===== config.mk =====
export PLATFORM = asap7
export DESIGN_NAME = fetch_stage
export DESIGN_NICKNAME = d
export VERILOG_FILES = /design/src/rtl/fetch_stage.sv
export SDC_FILE = /design/constraint.sdc
export NUM_CORES = 1
export LEC_CHECK = 0
export ABC_AREA = 1
export BUFFER_PORTS_ARGS = -buffer_cell BUFx4_ASAP7_75t_R
export CAP_MARGIN = 20
export CORE_UTILIZATION = 31
export CORNER = TC
export DETAILED_ROUTE_END_ITERATION = 10
export GPL_TIMING_DRIVEN = 1
export SLEW_MARGIN = 20
export SYNTH_ARGS = -nofsm -noshare
export SYNTH_HDL_FRONTEND = slang
export SYNTH_SLANG_ARGS = --single-unit

===== constraint.sdc =====
# times in ps, capacitances in fF
create_clock -name clk -period 740 [get_ports clk]
set_clock_uncertainty 20 [all_clocks]
set_input_delay 37 -clock clk [delete_from_list [all_inputs] [get_ports clk]]
set_output_delay 37 -clock clk [all_outputs]
set_load 1 [all_outputs]

===== src/rtl/fetch_stage.sv =====
// Instruction fetch stage and IF/ID register. It owns the PC, fetches words over a req/ready
// handshake, holds the IF/ID register while decode stalls, and flushes on EX redirects.
module fetch_stage #(
    parameter logic [31:0] RESET_PC  = 32'h0000_1000,
    parameter logic [31:0] NOP_INSTR = 32'h0000_0000
) (
    input  logic        clk,
    input  logic        rst_n,
    output logic        imem_req,
    output logic [31:0] imem_addr,
    input  logic        imem_ready,
    input  logic [31:0] imem_rdata,
    input  logic        stall,
    input  logic        redirect,
    input  logic [31:0] redirect_pc,
    output logic        if_id_valid,
    output logic [31:0] if_id_instr,
    output logic [31:0] if_id_pc,
    output logic [31:0] if_id_pc4
);

    typedef enum logic [1:0] {BOOT, FETCH, HOLD, DRAIN} state_t;

    state_t      state;
    logic [31:0] pc;
    logic [31:0] skid_instr;
    logic [31:0] skid_pc;
    logic [31:0] target;
    logic        unused_redirect_lsbs;

    function automatic logic [31:0] inc4(input logic [31:0] a);
        return a + 32'd4;
    endfunction

    assign target               = {redirect_pc[31:2], 2'b00};
    assign unused_redirect_lsbs = ^redirect_pc[1:0];
    assign imem_req             = (state == FETCH) || (state == DRAIN);

    always_ff @(posedge clk or negedge rst_n) begin
        if (!rst_n) begin
            state       <= BOOT;
            pc          <= RESET_PC;
            imem_addr   <= RESET_PC;
            skid_instr  <= '0;
            skid_pc     <= '0;
            if_id_valid <= 1'b0;
            if_id_instr <= NOP_INSTR;
            if_id_pc    <= '0;
            if_id_pc4   <= '0;
        end else begin
            case (state)
                BOOT: begin
                    if (redirect) begin
                        pc        <= target;
                        imem_addr <= target;
                    end
                    state <= FETCH;
                end
                FETCH: begin
                    if (redirect) begin
                        if_id_valid <= 1'b0;
                        if_id_instr <= NOP_INSTR;
                        pc          <= target;
                        // An unanswered request cannot be withdrawn, so wait it out in DRAIN.
                        if (imem_ready) begin
                            imem_addr <= target;
                        end else begin
                            state <= DRAIN;
                        end
                    end else if (imem_ready && !stall) begin
                        if_id_valid <= 1'b1;
                        if_id_instr <= imem_rdata;
                        if_id_pc    <= pc;
                        if_id_pc4   <= inc4(pc);
                        pc          <= inc4(pc);
                        imem_addr   <= inc4(pc);
                    end else if (imem_ready) begin
                        skid_instr <= imem_rdata;
                        skid_pc    <= pc;
                        state      <= HOLD;
                    end else if (!stall) begin
                        if_id_valid <= 1'b0;
                        if_id_instr <= NOP_INSTR;
                    end
                end
                HOLD: begin
                    if (redirect) begin
                        if_id_valid <= 1'b0;
                        if_id_instr <= NOP_INSTR;
                        pc          <= target;
                        imem_addr   <= target;
                        state       <= FETCH;
                    end else if (!stall) begin
                        if_id_valid <= 1'b1;
                        if_id_instr <= skid_instr;
                        if_id_pc    <= skid_pc;
                        if_id_pc4   <= inc4(skid_pc);
                        pc          <= inc4(pc);
                        imem_addr   <= inc4(pc);
                        state       <= FETCH;
                    end
                end
                DRAIN: begin
                    if (redirect) begin
                        pc <= target;
                    end
                    // The stale response is dropped; the latest target wins.
                    if (imem_ready) begin
                        imem_addr <= redirect ? target : pc;
                        state     <= FETCH;
                    end
                end
                default: state <= BOOT;
            endcase
        end
    end

endmodule


; After elaboration in Yosys (flattened, before gate mapping)
; Cells that the tools add are included.
[word_totals]
ff_bits = 227
input_bits = 69
wordCells = 84
[op_classes]
addsub = 2
eq_ne = 17
n_mux = 42
n_bitwise = 2
n_reduce_logical = 12
[ops]
columns = op, n
row1 = 2-to-1 mux 32 bit, 22
row2 = case mux 32 bit (2 select lines), 3
row3 = case mux 32 bit (4 select lines), 1
row4 = case mux 32 bit (3 select lines), 1
row5 = "adder 32 x 3 -> 32 bit, second input constant", 2
row6 = "inequality test 3 bit, second input constant", 5
row7 = AND reduction 5 bit, 3
row8 = 2-to-1 mux 2 bit, 7
row9 = "inequality test 2 bit, second input constant", 5
row10 = "inequality test 4 x 3 -> 1 bit, second input constant", 2
row11 = case mux 2 bit (4 select lines), 1
row12 = AND reduction 4 bit, 2
row13 = 2-to-1 mux 1 bit, 6
row14 = "equality test 2 bit, second input constant", 2
row15 = "inequality test 3 x 2 -> 1 bit, second input constant", 1
row16 = "equality test 2 x 1 -> 1 bit, second input constant", 1
row17 = logical NOT 2 bit, 1
row18 = "inequality test 2 x 1 -> 1 bit, second input constant", 1
row19 = inverter 1 bit, 2
row20 = case mux 1 bit (2 select lines), 1
row21 = AND reduction 2 bit, 1
row22 = nonzero test 2 bit, 1
row23 = OR reduction 2 bit, 1
row24 = logical AND 1 bit, 1
row25 = 2 further kinds, 2

; Logic depth before layout (Yosys ltp)
; Gate-level depths: netlist (run 1).
[depth]
ltp_word = 5
mapped_depth = 12
ltp_nobuf = 11

; Least setup slack after synthesis (run 1)
; No wires, ideal clock.
[synth_timing]
kind = register to register
start = reg state[0]
end = reg if_id_pc4[10]
arrival_ps = 328.4
path_slack_ps = 363.8
path_stages_with_launch = 12
period_less_slack_ps = 376.2
cell_sequence = DFFASRHQNx1 -> INVx2 -> NOR2x2 -> NOR2x1 -> INVx2 -> NAND2x2 -> INVx2 -> OAI21x1 -> BUFx3 -> BUFx2 -> AOI21x1 -> AOI22x1
[synth_between]
elab_chain_len = 3
elab_cells_between_ends = 9
[synth_rtl]
columns = element, line
row1 = from (decl), 24  ; state_t state;
row2 = from (signal assigned), 41  ; state <= BOOT;
row3 = from (signal assigned), 57  ; state <= FETCH;
row4 = from (signal assigned), 68  ; state <= DRAIN;
row5 = equality test 2 x 1 -> 1 bit / equality test 2 bit (equally long branches), 51  ; case (state)
row6 = inequality test 2 x 1 -> 1 bit (no source line) (tied with other cells), --
row7 = AND reduction 5 bit (no source line), --
row8 = to (signal assigned), 74  ; if_id_pc4 <= inc4(pc);
row9 = to (signal assigned), 97  ; if_id_pc4 <= inc4(skid_pc);
row10 = to (decl), 19  ; output logic [31:0] if_id_pc4
; Parallel ways exist; a longest one is shown, timed or not.
; A chain may end at the register's enable or synchronous reset.

; Worst setup path after layout (run 1)
[layout_timing]
start = reg state[0]
end = reg if_id_pc[18]
[layout_between]
elab_chain_len = 3
elab_cells_between_ends = 9
[layout_rtl]
columns = element, line
row1 = equality test 2 x 1 -> 1 bit / equality test 2 bit (equally long branches), 51
row2 = inequality test 2 x 1 -> 1 bit (no source line) (tied with other cells), --
row3 = AND reduction 5 bit (no source line), --
row4 = to (signal assigned), 73  ; if_id_pc <= pc;
row5 = to (signal assigned), 96  ; if_id_pc <= skid_pc;
row6 = to (decl), 18  ; output logic [31:0] if_id_pc,
; Parallel ways exist; a longest one is shown, timed or not.

==> impl_results.md, run 1 <==
- Crit path launch type: flip-flop
- Unique masters post-synth: 28
- Post-synthesis adder-cell area fraction: 0%
- Num CTS Buffers: 15
- Sink Count: 225
- CTS H-tree depth: 1
- Power per cell area: 8410 nW/um^2
- Port Buf Inserts: 196
- Arrival time at the worst endpoint: 640 ps
- Worst-Margin Slew: 256 ps
- Max frequency: 1700 MHz
- Post-CTS setup buffers: 0
- PnR worst setup slack: 151 ps
- DP HPWL: 4.02 mm
- Final Slew Violations: 0
- Clock tree root driver cell: BUFx8
- Yosys warns: 1
- Core area: 663 sq um
- Post-Syn Area: 208 sq um
- Setup TNS: 0 ps
- Largest net degree at the start of global routing: approximately 130
- #FFs+latches synth: about 230
- DR vias/cell: 6.77
- Crit path time final: approximately 590 ps
- Unrepaired setup endpoints after global routing: false
- Worst skew pair latency: 84 ps
- Die width: 27.9 um
- Hold_buf cts: ~150
- Worst Hold Class: in2reg
- Top-level I/O count: 199
- Core Rows: 95
- Diodes inserted: 0
- XOR/XNOR Fraction of Synth Area: 1.31%
- Placed Cells: 2171
- Run status: complete, no violations
- Drt first pass iters: 5
- Complex-gate fraction of the synthesized area: 26.8%
- Crit Path Category: reg2reg
- Worst VDD drop: 2.32 mV
- First-pass GRT wire length: around 8.4 mm
- Async SR Flop Fraction: between 90% and 100%
- Total routed wirelength: 5.59 mm
- Most frequent cells in the layout: 225 x DFFASRHQNx1, 225 x TIEHIx1, 224 x NOR2x1
- DR WL/cell: 2.38 um
- Residual DRC: 0
- Ratio of cells with drive above 1 in the final layout: 27.2%
- Post-place setup slack: approximately 140 ps
- Total GRT Usage: 8.54%
- Final Hold Vio Count: 0
- Overflow after GRT: 0
- Nets: 2176
- Clock slew at reported path FFs: 20 ps
- Register area share after synthesis: 41.0%
- Area share of and/or/nand/nor cells after synthesis: 22.3%
- Largest family of logic cells by synthesized area: compound AO/OA/AOI/OAI gates
- Area Growth Syn to Fin: 23.2%
- CP Max Fanout: 102
- Vias post-DR: roughly 16000
- Vias in the first global route: 14600
- Synthesized instance count: 1604
- Final setup vio count: 0
- Post-route antenna net violation count: 0
- Max Buffers Root-to-Sink: 3
- CTS tree: done
- DIE HEIGHT: ~28 um
- Violation count after the first detailed-route iteration: roughly 350
- Ys flop type: DFFASRHQNx1
- Max Cap Viol: 0
- WP data required: 791 ps
- Die area: 778 sq um
- Post-Layout Cell Count: 2353
- Tcrit/Tclk final: 79.6%
- Syn avg cell area: 0.130 sq um
- Initial Util: 31.3%
- LEAKAGE: 172 nW
- Crit path capture type: flip-flop
- Slew HR: 20.1%
- RePlAce Congestion: about 0.59
synth_stat cells, drive strengths merged (2+ instances only):
library cell,n,share of area [%]
NAND2,137,5.8
OA21,58,2.8
NAND3,3,0.23
OR4,6,0.29
AND3,44,1.9
AOI211,24,2.0
OAI21,67,3.8
AND4,2,0.098
XOR2,16,1.2
AOI21,96,5.4
NOR2,225,9.5
AOI22,39,2.7
DFFASRHQN,225,41
AO21,184,7.7
AND2,98,4.1
INV,226,4.8
AO22,29,1.8
OAI22,4,0.28
BUF,107,3.8
OR3,10,0.42
through the flow:
step	area, sq um	hold WS [ps]	power, mW	utilization, %
finish	256	1.78	2.15	38.6
CTS	256	0.106	2.16	38.5
floorplan	218	-9.67	1.53	-
global placement	239	33.6	1.84	36.0
detailed placement	239	37.3	1.84	36.0
global route	256	0.0832	2.24	38.6
final timing paths:
| check | cells past startpoint | to | slack, ps | from |
|---|---|---|---|---|
| worst max-delay path | 11 | if_id_pc[18] | 151 | state[0] |
| worst min-delay path | 5 | imem_addr[24] | 2 | redirect_pc[24] |
| worst max register to register | 11 | if_id_pc[18] | 151 | state[0] |
| worst min register to register | 1 | if_id_pc4[14] | 36 | if_id_pc4[14] |
| max in group asynchronous | 7 | if_id_pc4[20] | 582 | rst_n |
| min in group asynchronous | 6 | imem_addr[12] | 10 | rst_n |
layout make-up:
class	count	area [sq um]
fillers	3395	407
multi-input cells	1045	105
flip-flops and latches	225	85.3
repair buffers	369	33.7
inverters	226	9.94
tie cells	225	9.84
well taps	238	6.94
clock buffers	18	4.83
clock inverters	7	0.860
critical path, stage by stage, from the launching register on:
cell and delay [ps]:
DFFASRHQNx1 56, BUFx3 45, INVx2 44, NOR2x2 47, NOR2x1 30, INVx2 15, NAND2x2 59, INVx2 23
OAI21x1 16, BUFx6f 60, AOI211x1 49, AO21x1 33
power by group:
group | total [mW] | switching (mW) | internal (mW)
Clock | 0.279 | 0.137 | 0.142
Combinational | 1.09 | 0.557 | 0.533
Sequential | 0.786 | 0.177 | 0.608
Total | 2.15 | 0.871 | 1.28
logic make-up after synthesis:
logic type	after synthesis
other	1
buffers and inverters	333
and+or+nand+nor	525
xor gates and xnor gates	17
AOI/OAI and AO/OA	503
DFF	225
registers in the layout, summed over array words and instances, names as in the netlist:
register and count:
state 2, if_id_valid 1, skid_instr 32, pc 32, if_id_instr 32, if_id_pc 32, skid_pc 32, imem_addr 32
if_id_pc4 30
metal layers:
metal | wire (um) | part of all wire, % | GRT usage (%)
M2 | 2370 | 42 | 22.1
M4 | 467 | 8.3 | 1.74
M7 | 0 | 0 | 0
M3 | 2540 | 45 | 16.0
M6 | 0 | 0 | 0
M5 | 225 | 4.0 | 2.15
Note: power is estimated with default switching activity, not from simulation.
==> run 2: changes to the inputs <==
Settings changed: ABC_AREA 1 to 0.
Clock period 740 ps to 490 ps, I/O delays scaled along.
==> impl_results.md, run 2 <==
- Run status: complete, no violations
- Crit Path Category: reg2reg
- Synth top area cells: DFFASRHQNx1 46%, NAND2x1 6.3%, OA211x2 5.5%
- Async SR Flop Fraction: 100%
- Drt first pass iters: 4
- Top-level I/O count: 199
- Most common cell in the synthesized netlist: DFFASRHQNx1
- Max frequency: 2320 MHz
- Hold_ws: between 4 and 5 ps
- Arrival time at the worst endpoint: 476 ps
- Slowest stage cell on the critical path: DFFASRHQNx1
- Worst Hold Class: in2reg
- Post-synth top cells: 225 x DFFASRHQNx1, 177 x INVx1, 134 x NAND2x1
- DR WL M4: 621 um
- Die width: 26.6 um
- Violation count after the first detailed-route iteration: 501
- Post-route antenna net violation count: 0
- Largest delay share family, worst path: simple AND/OR/NAND/NOR gates
- Nets: 1981
- Crit path time final: between 400 and 500 ps
- Setup crit start: state[0]
- Unique masters post-synth: 38
- Initial Util: between 30% and 40%
- Power per cell area: 8870 nW/um^2
- DR WL/cell: 2.45 um
- Vias post-DR: 15100
- Post-Syn Area: 187 sq um
- Die area: just over 700 sq um
- Clock network fraction of total power: a little over a fifth
- Yosys warns: 1
- Sw Pwr: 714 uW
- Max Buffers Root-to-Sink: 3
- R2R Setup Slk: 58 ps
- Most frequent cells in the layout: 236 x BUFx2, 225 x DFFASRHQNx1, 225 x TIEHIx1
- Synth area leader: DFFASRHQNx1
- Total routed wirelength: 5.16 mm
- Setup TNS: 0 ps
- Unrepaired setup endpoints after global routing: false
- Routed length on M3: approximately 2.5 mm
- Sequential share of power: 39.5%
- CP Max Fanout: 33
- Max incr delay on CP: 65 ps
- Core Rows: 90
- Switching Fraction: 33.5%
- Worst-Margin Slew: 179 ps
- Final setup vio count: 0
- LEAKAGE: 168 nW
- Final Slew Violations: 0
- #FFs+latches synth: 225
- Port Buf Inserts: 196
- Register area share after synthesis: approximately 46%
- DIE HEIGHT: 26.6 um
- Tcrit/Tclk final: 88.1%
- First-pass GRT wire length: roughly 7.8 mm
- Residual DRC: 0
- CTS tree: done
- Max Cap Viol: 0
- Final Hold Vio Count: 0
- Diodes inserted: 0
- Vias in the first global route: 13500
- Sink Count: around 230
- Worst VDD drop: 2.61 mV
- PnR worst setup slack: between 50 and 60 ps
- Worst reg2reg endpoint: if_id_pc4[21]
- Filler cell count: roughly 2900
- Post-CTS setup buffers: 0
- M2 wire length: 1.91 mm
- Core area: about 600 sq um
- Slew HR: between 40% and 50%
- Worst reg2reg path depth: 7
- Crit path launch type: flip-flop
- Crit path buf inv count: 2
- RePlAce Congestion: ~0.57
- Area Growth Syn to Fin: 28.7%
- Post-synth top area share: 45.6%
- Number of cells on the critical path: 7
- Ratio of cells with drive above 1 in the final layout: between 30% and 40%
- Worst flop-to-flop path startpoint: state[0]
- DR vias/cell: about 7.2
- Clock tree root driver cell: BUFx8
- Synthesized instance count: between 1000 and 1500
- Worst setup path end: if_id_pc4[21]
- Post-place setup slack: 75.8 ps
- Internal Power: 1.42 mW
- Total GRT Usage: 8.60%
- Hold Crit Start: redirect_pc[9]
- Worst skew pair latency: 88 ps
- Syn avg cell area: 0.142 sq um
- Ys flop type: DFFASRHQNx1
- Clock slew at reported path FFs: 16 ps
- Comb power frac: between 30 and 40%
- Overflow after GRT: 0
- WP data required: 535 ps
- CTS H-tree depth: 1
- Crit-path cells: BUFx3 -> XOR2x2 -> NAND2x1 -> OR3x1 -> BUFx3 -> NAND2x1 -> OA21x2
- Num CTS Buffers: 16
- Largest net degree at the start of global routing: 83
- Most common cell after layout, fill and taps aside: BUFx2
- Crit path capture type: flip-flop
- DP HPWL: approximately 3.6 mm
-- run 2: changes by cell type in the layout (fill, tap and decap cells not counted), sizes merged, moves of 38 or more --
cell	change
AND2	-85
AO21	-84
NOR2	-175
OA211	+87
BUF	+102
AOI21	-38
INV	-49
-- run 2: power by group through the flow --
stage	Clock (mW)	Combinational (mW)	Sequential [mW]
2_1_floorplan	0	0.524	0.823
3_3_place_gp	0	0.773	0.851
3_5_place_dp	0	0.777	0.853
4_1_cts	0.469	0.835	0.842
5_1_grt	0.486	0.874	0.852
6_report	0.461	0.829	0.842
-- run 2: kinds of logic (layout without fill, tap and decap cells) --
logic type / count (synthesis) / count (layout) / share of synthesized area, %
adder cells (fa/ha/maj): 2 / 2 / 0.140
AO/OA/AOI/OAI: 455 / 455 / 27.5
AND/OR/NAND/NOR: 311 / 311 / 15.1
XOR/XNOR: 31 / 31 / 2.68
flip-flops: 225 / 225 / 45.6
buffers and inverters: 293 / 673 / 8.91
other: 1 / 225 / 0.0234
-- run 2: area by class of cell --
type	instances	area, sq um	area share (%)
tie cells	225	9.84	4.09
multi-input cells	799	84.9	35.3
well taps	180	5.25	2.18
clock inverters	7	0.962	0.400
repair buffers	468	40.9	17.0
inverters	177	7.74	3.22
clock buffers	21	5.54	2.30
flip-flops and latches	225	85.3	35.5
-- run 2: how the worst min path moves through the flow --
stage,to,cells past startpoint
finish,pc[9],5
floorplan,imem_addr[12],0
detailed placement,if_id_instr[23],1
global placement,skid_instr[23],1
global route,pc[9],5
CTS,imem_addr[10],5
-- run 2: tightest hold or removal path, cell delays in order --
cell and delay [ps]:
BUFx2 16, BUFx4 25, BUFx2 19, AO22x1 20, AO22x1 20
-- run 2: timing repair --
item	in CTS	in global routing
hold endpoints to repair	191	1
hold buffers	234	1
endpoints found under the setup margin	0	0
-- run 2: layer usage --
layer	vias to the layer above	global-route usage (%)	part of all wire, %
M7	-	0	0
M6	0	0	0
M5	0	1.42	2.6
M4	123	2.31	12
M3	1073	17.6	48
M2	8408	20.6	37
M1	5447	-	-
-- run 2: metrics by stage --
stage | instances | util, % | area [sq um] | total power [mW]
5_1_grt | 2102 | 40.4 | 240 | 2.21
2_1_floorplan | 1542 | - | 197 | 1.35
3_5_place_dp | 1839 | 36.4 | 217 | 1.63
6_report | 2102 | 40.4 | 240 | 2.13
4_1_cts | 2101 | 40.4 | 240 | 2.15
3_3_place_gp | 1839 | 36.4 | 217 | 1.62
==> run 3: changes to the inputs <==
Settings changed: RECOVER_POWER set to 25.
Clock period 490 ps to 470 ps, I/O delays scaled along.
==> impl_results.md, run 3 (synthesis results as in run 2) <==
- LEAKAGE: 169 nW
- DR vias/cell: ~7.2
- Initial Util: 31.4%
- Max frequency: 2280 MHz
- Power per cell area: a little over 9000 nW/um^2
- DP HPWL: 3.64 mm
- Worst min-delay path endpoint: pc[9]
- Hold Crit Start: redirect_pc[9]
- Placement Cell Area: 217 sq um
- CTS tree: done
- Crit Path Category: reg2reg
- Crit path time final: 439 ps
- Crit path capture type: flip-flop
- Die width: around 27 um
- Unrepaired setup endpoints after global routing: false
- Failing checks: max-slew violations
- DIE HEIGHT: 26.6 um
- Port Buf Inserts: between 150 and 200
- CP Max Fanout: 60
- Most common cell after layout, fill and taps aside: BUFx2
- Hold path cells: 5
- Worst Hold Class: in2reg
- Nets: 1982
- Worst VDD drop: 3.10 mV
- WP data required: 529 ps
- Arrival time at the worst endpoint: 498 ps
- DR WL/cell: 2.46 um
- Residual DRC: 0
- Diodes inserted: 0
- Worst flop-to-flop path startpoint: state[1]
- Vias post-DR: 15100
- Setup TNS: 0 ps
- RePlAce Congestion: 0.586
- Total routed wirelength: roughly 5.2 mm
- Worst skew pair latency: 87 ps
- Worst-Margin Slew: 381 ps
- Slew HR: -19.2%
- Vias in the first global route: 13700
- Largest net degree at the start of global routing: 69
- Max Cap Viol: 0
- Total GRT Usage: 8.64%
- CTS H-tree depth: 1
- Worst reg2reg path depth: 8
- Sink Count: 225
- Tcrit/Tclk final: 93.4%
- Final Hold Vio Count: 0
- First-pass GRT wire length: ~7.8 mm
- Die area: ~700 sq um
- Overflow after GRT: 0
- Cell area after layout: between 200 and 250 sq um
- Final Slew Violations: 69
- Crit path launch type: flip-flop
- Ratio of cells with drive above 1 in the final layout: around 40%
- R2R Setup Slk: 31 ps
- Violation count after the first detailed-route iteration: 397
- Num CTS Buffers: 16
- Run status: finished with violations
- Clock slew at reported path FFs: between 15 and 20 ps
- Area Growth Syn to Fin: 28.9%
- Setup crit start: state[1]
- Core Rows: 90
- Drt first pass iters: 4
- Core area: 596 sq um
- Top-level I/O count: 199
- Max Buffers Root-to-Sink: 3
- Clock tree root driver cell: BUFx8
- Worst reg2reg endpoint: pc[20]
- Post-route antenna net violation count: 0
- Final setup vio count: 0
- Most frequent cells in the layout: 239 x BUFx2, 225 x DFFASRHQNx1, 225 x TIEHIx1
==> run 3: changes by cell type in the layout (fill, tap and decap cells not counted), moves of 2 or more <==
cell | previous run | this run
BUFx3 | 31 | 27
BUFx10 | 2 | 5
BUFx2 | 236 | 239
INVx4 | 3 | 1
==> run 3: critical path, cell delays in order, from the launching register on <==
cell and delay [ps]:
DFFASRHQNx1 62, BUFx3 37, XOR2x2 52, NAND2x1 55
OR3x1 33, BUFx10 32, NOR2x1 29, AO222x2 46
BUFx2 20
==> run 3: what timing repair did <==
item | 4_1_cts | 5_1_grt
hold buffers | 233 | 1
setup buffers | 0 | 0
hold endpoints to repair | 196 | 2
==> run 3: layout make-up <==
class                      count  area [sq um]
clock buffer                  22          5.88
clock inverter                 5         0.933
fill                        2907           355
inverter                     177          7.74
multi-input combinational    799          84.9
sequential                   225          85.3
tap                          180          5.25
tie                          225          9.84
timing repair buffer         469          41.0
==> run 3: power breakdown <==
group	switching, mW	internal, mW	total (mW)
clock	0.224	0.269	0.493
sequential	0.136	0.744	0.880
combinational	0.382	0.481	0.863
==> run 3: metal layers <==
layer / up-vias / wire length, um / GRT usage (%) / part of all wire (%)
M7: - / 0 / 0 / 0
M6: 0 / 4 / 0 / 0.077
M5: 4 / 142 / 1.62 / 2.7
M4: 145 / 614 / 3.04 / 12
M3: 1046 / 2510 / 17.5 / 49
M2: 8422 / 1900 / 20.0 / 37
M1: 5449 / - / - / -
==> run 3: through the flow <==
stage / std cells / hold slack, ps / total power [mW] / setup slack (ps) / util (%)
finish: 2102 / 3.74 / 2.24 / 31.2 / 40.4
global route: 2102 / 1.30 / 2.32 / 16.6 / 40.4
CTS: 2101 / 0.234 / 2.25 / 64.5 / 40.5
detailed placement: 1841 / 9.75 / 1.70 / 76.8 / 36.5
global placement: 1841 / 10.0 / 1.69 / 78.7 / 36.5
floorplan: 1542 / -23.2 / 1.40 / 90.0 / -
==> run 3: how the worst max path moves through the flow <==
stage | slack, ps | cells after the start | to
2_1_floorplan | 90 | 8 | if_id_pc4[13]
3_3_place_gp | 79 | 7 | imem_addr[19]
3_5_place_dp | 77 | 7 | imem_addr[19]
4_1_cts | 64 | 7 | pc[8]
5_1_grt | 17 | 8 | pc[20]
6_report | 31 | 8 | pc[20]
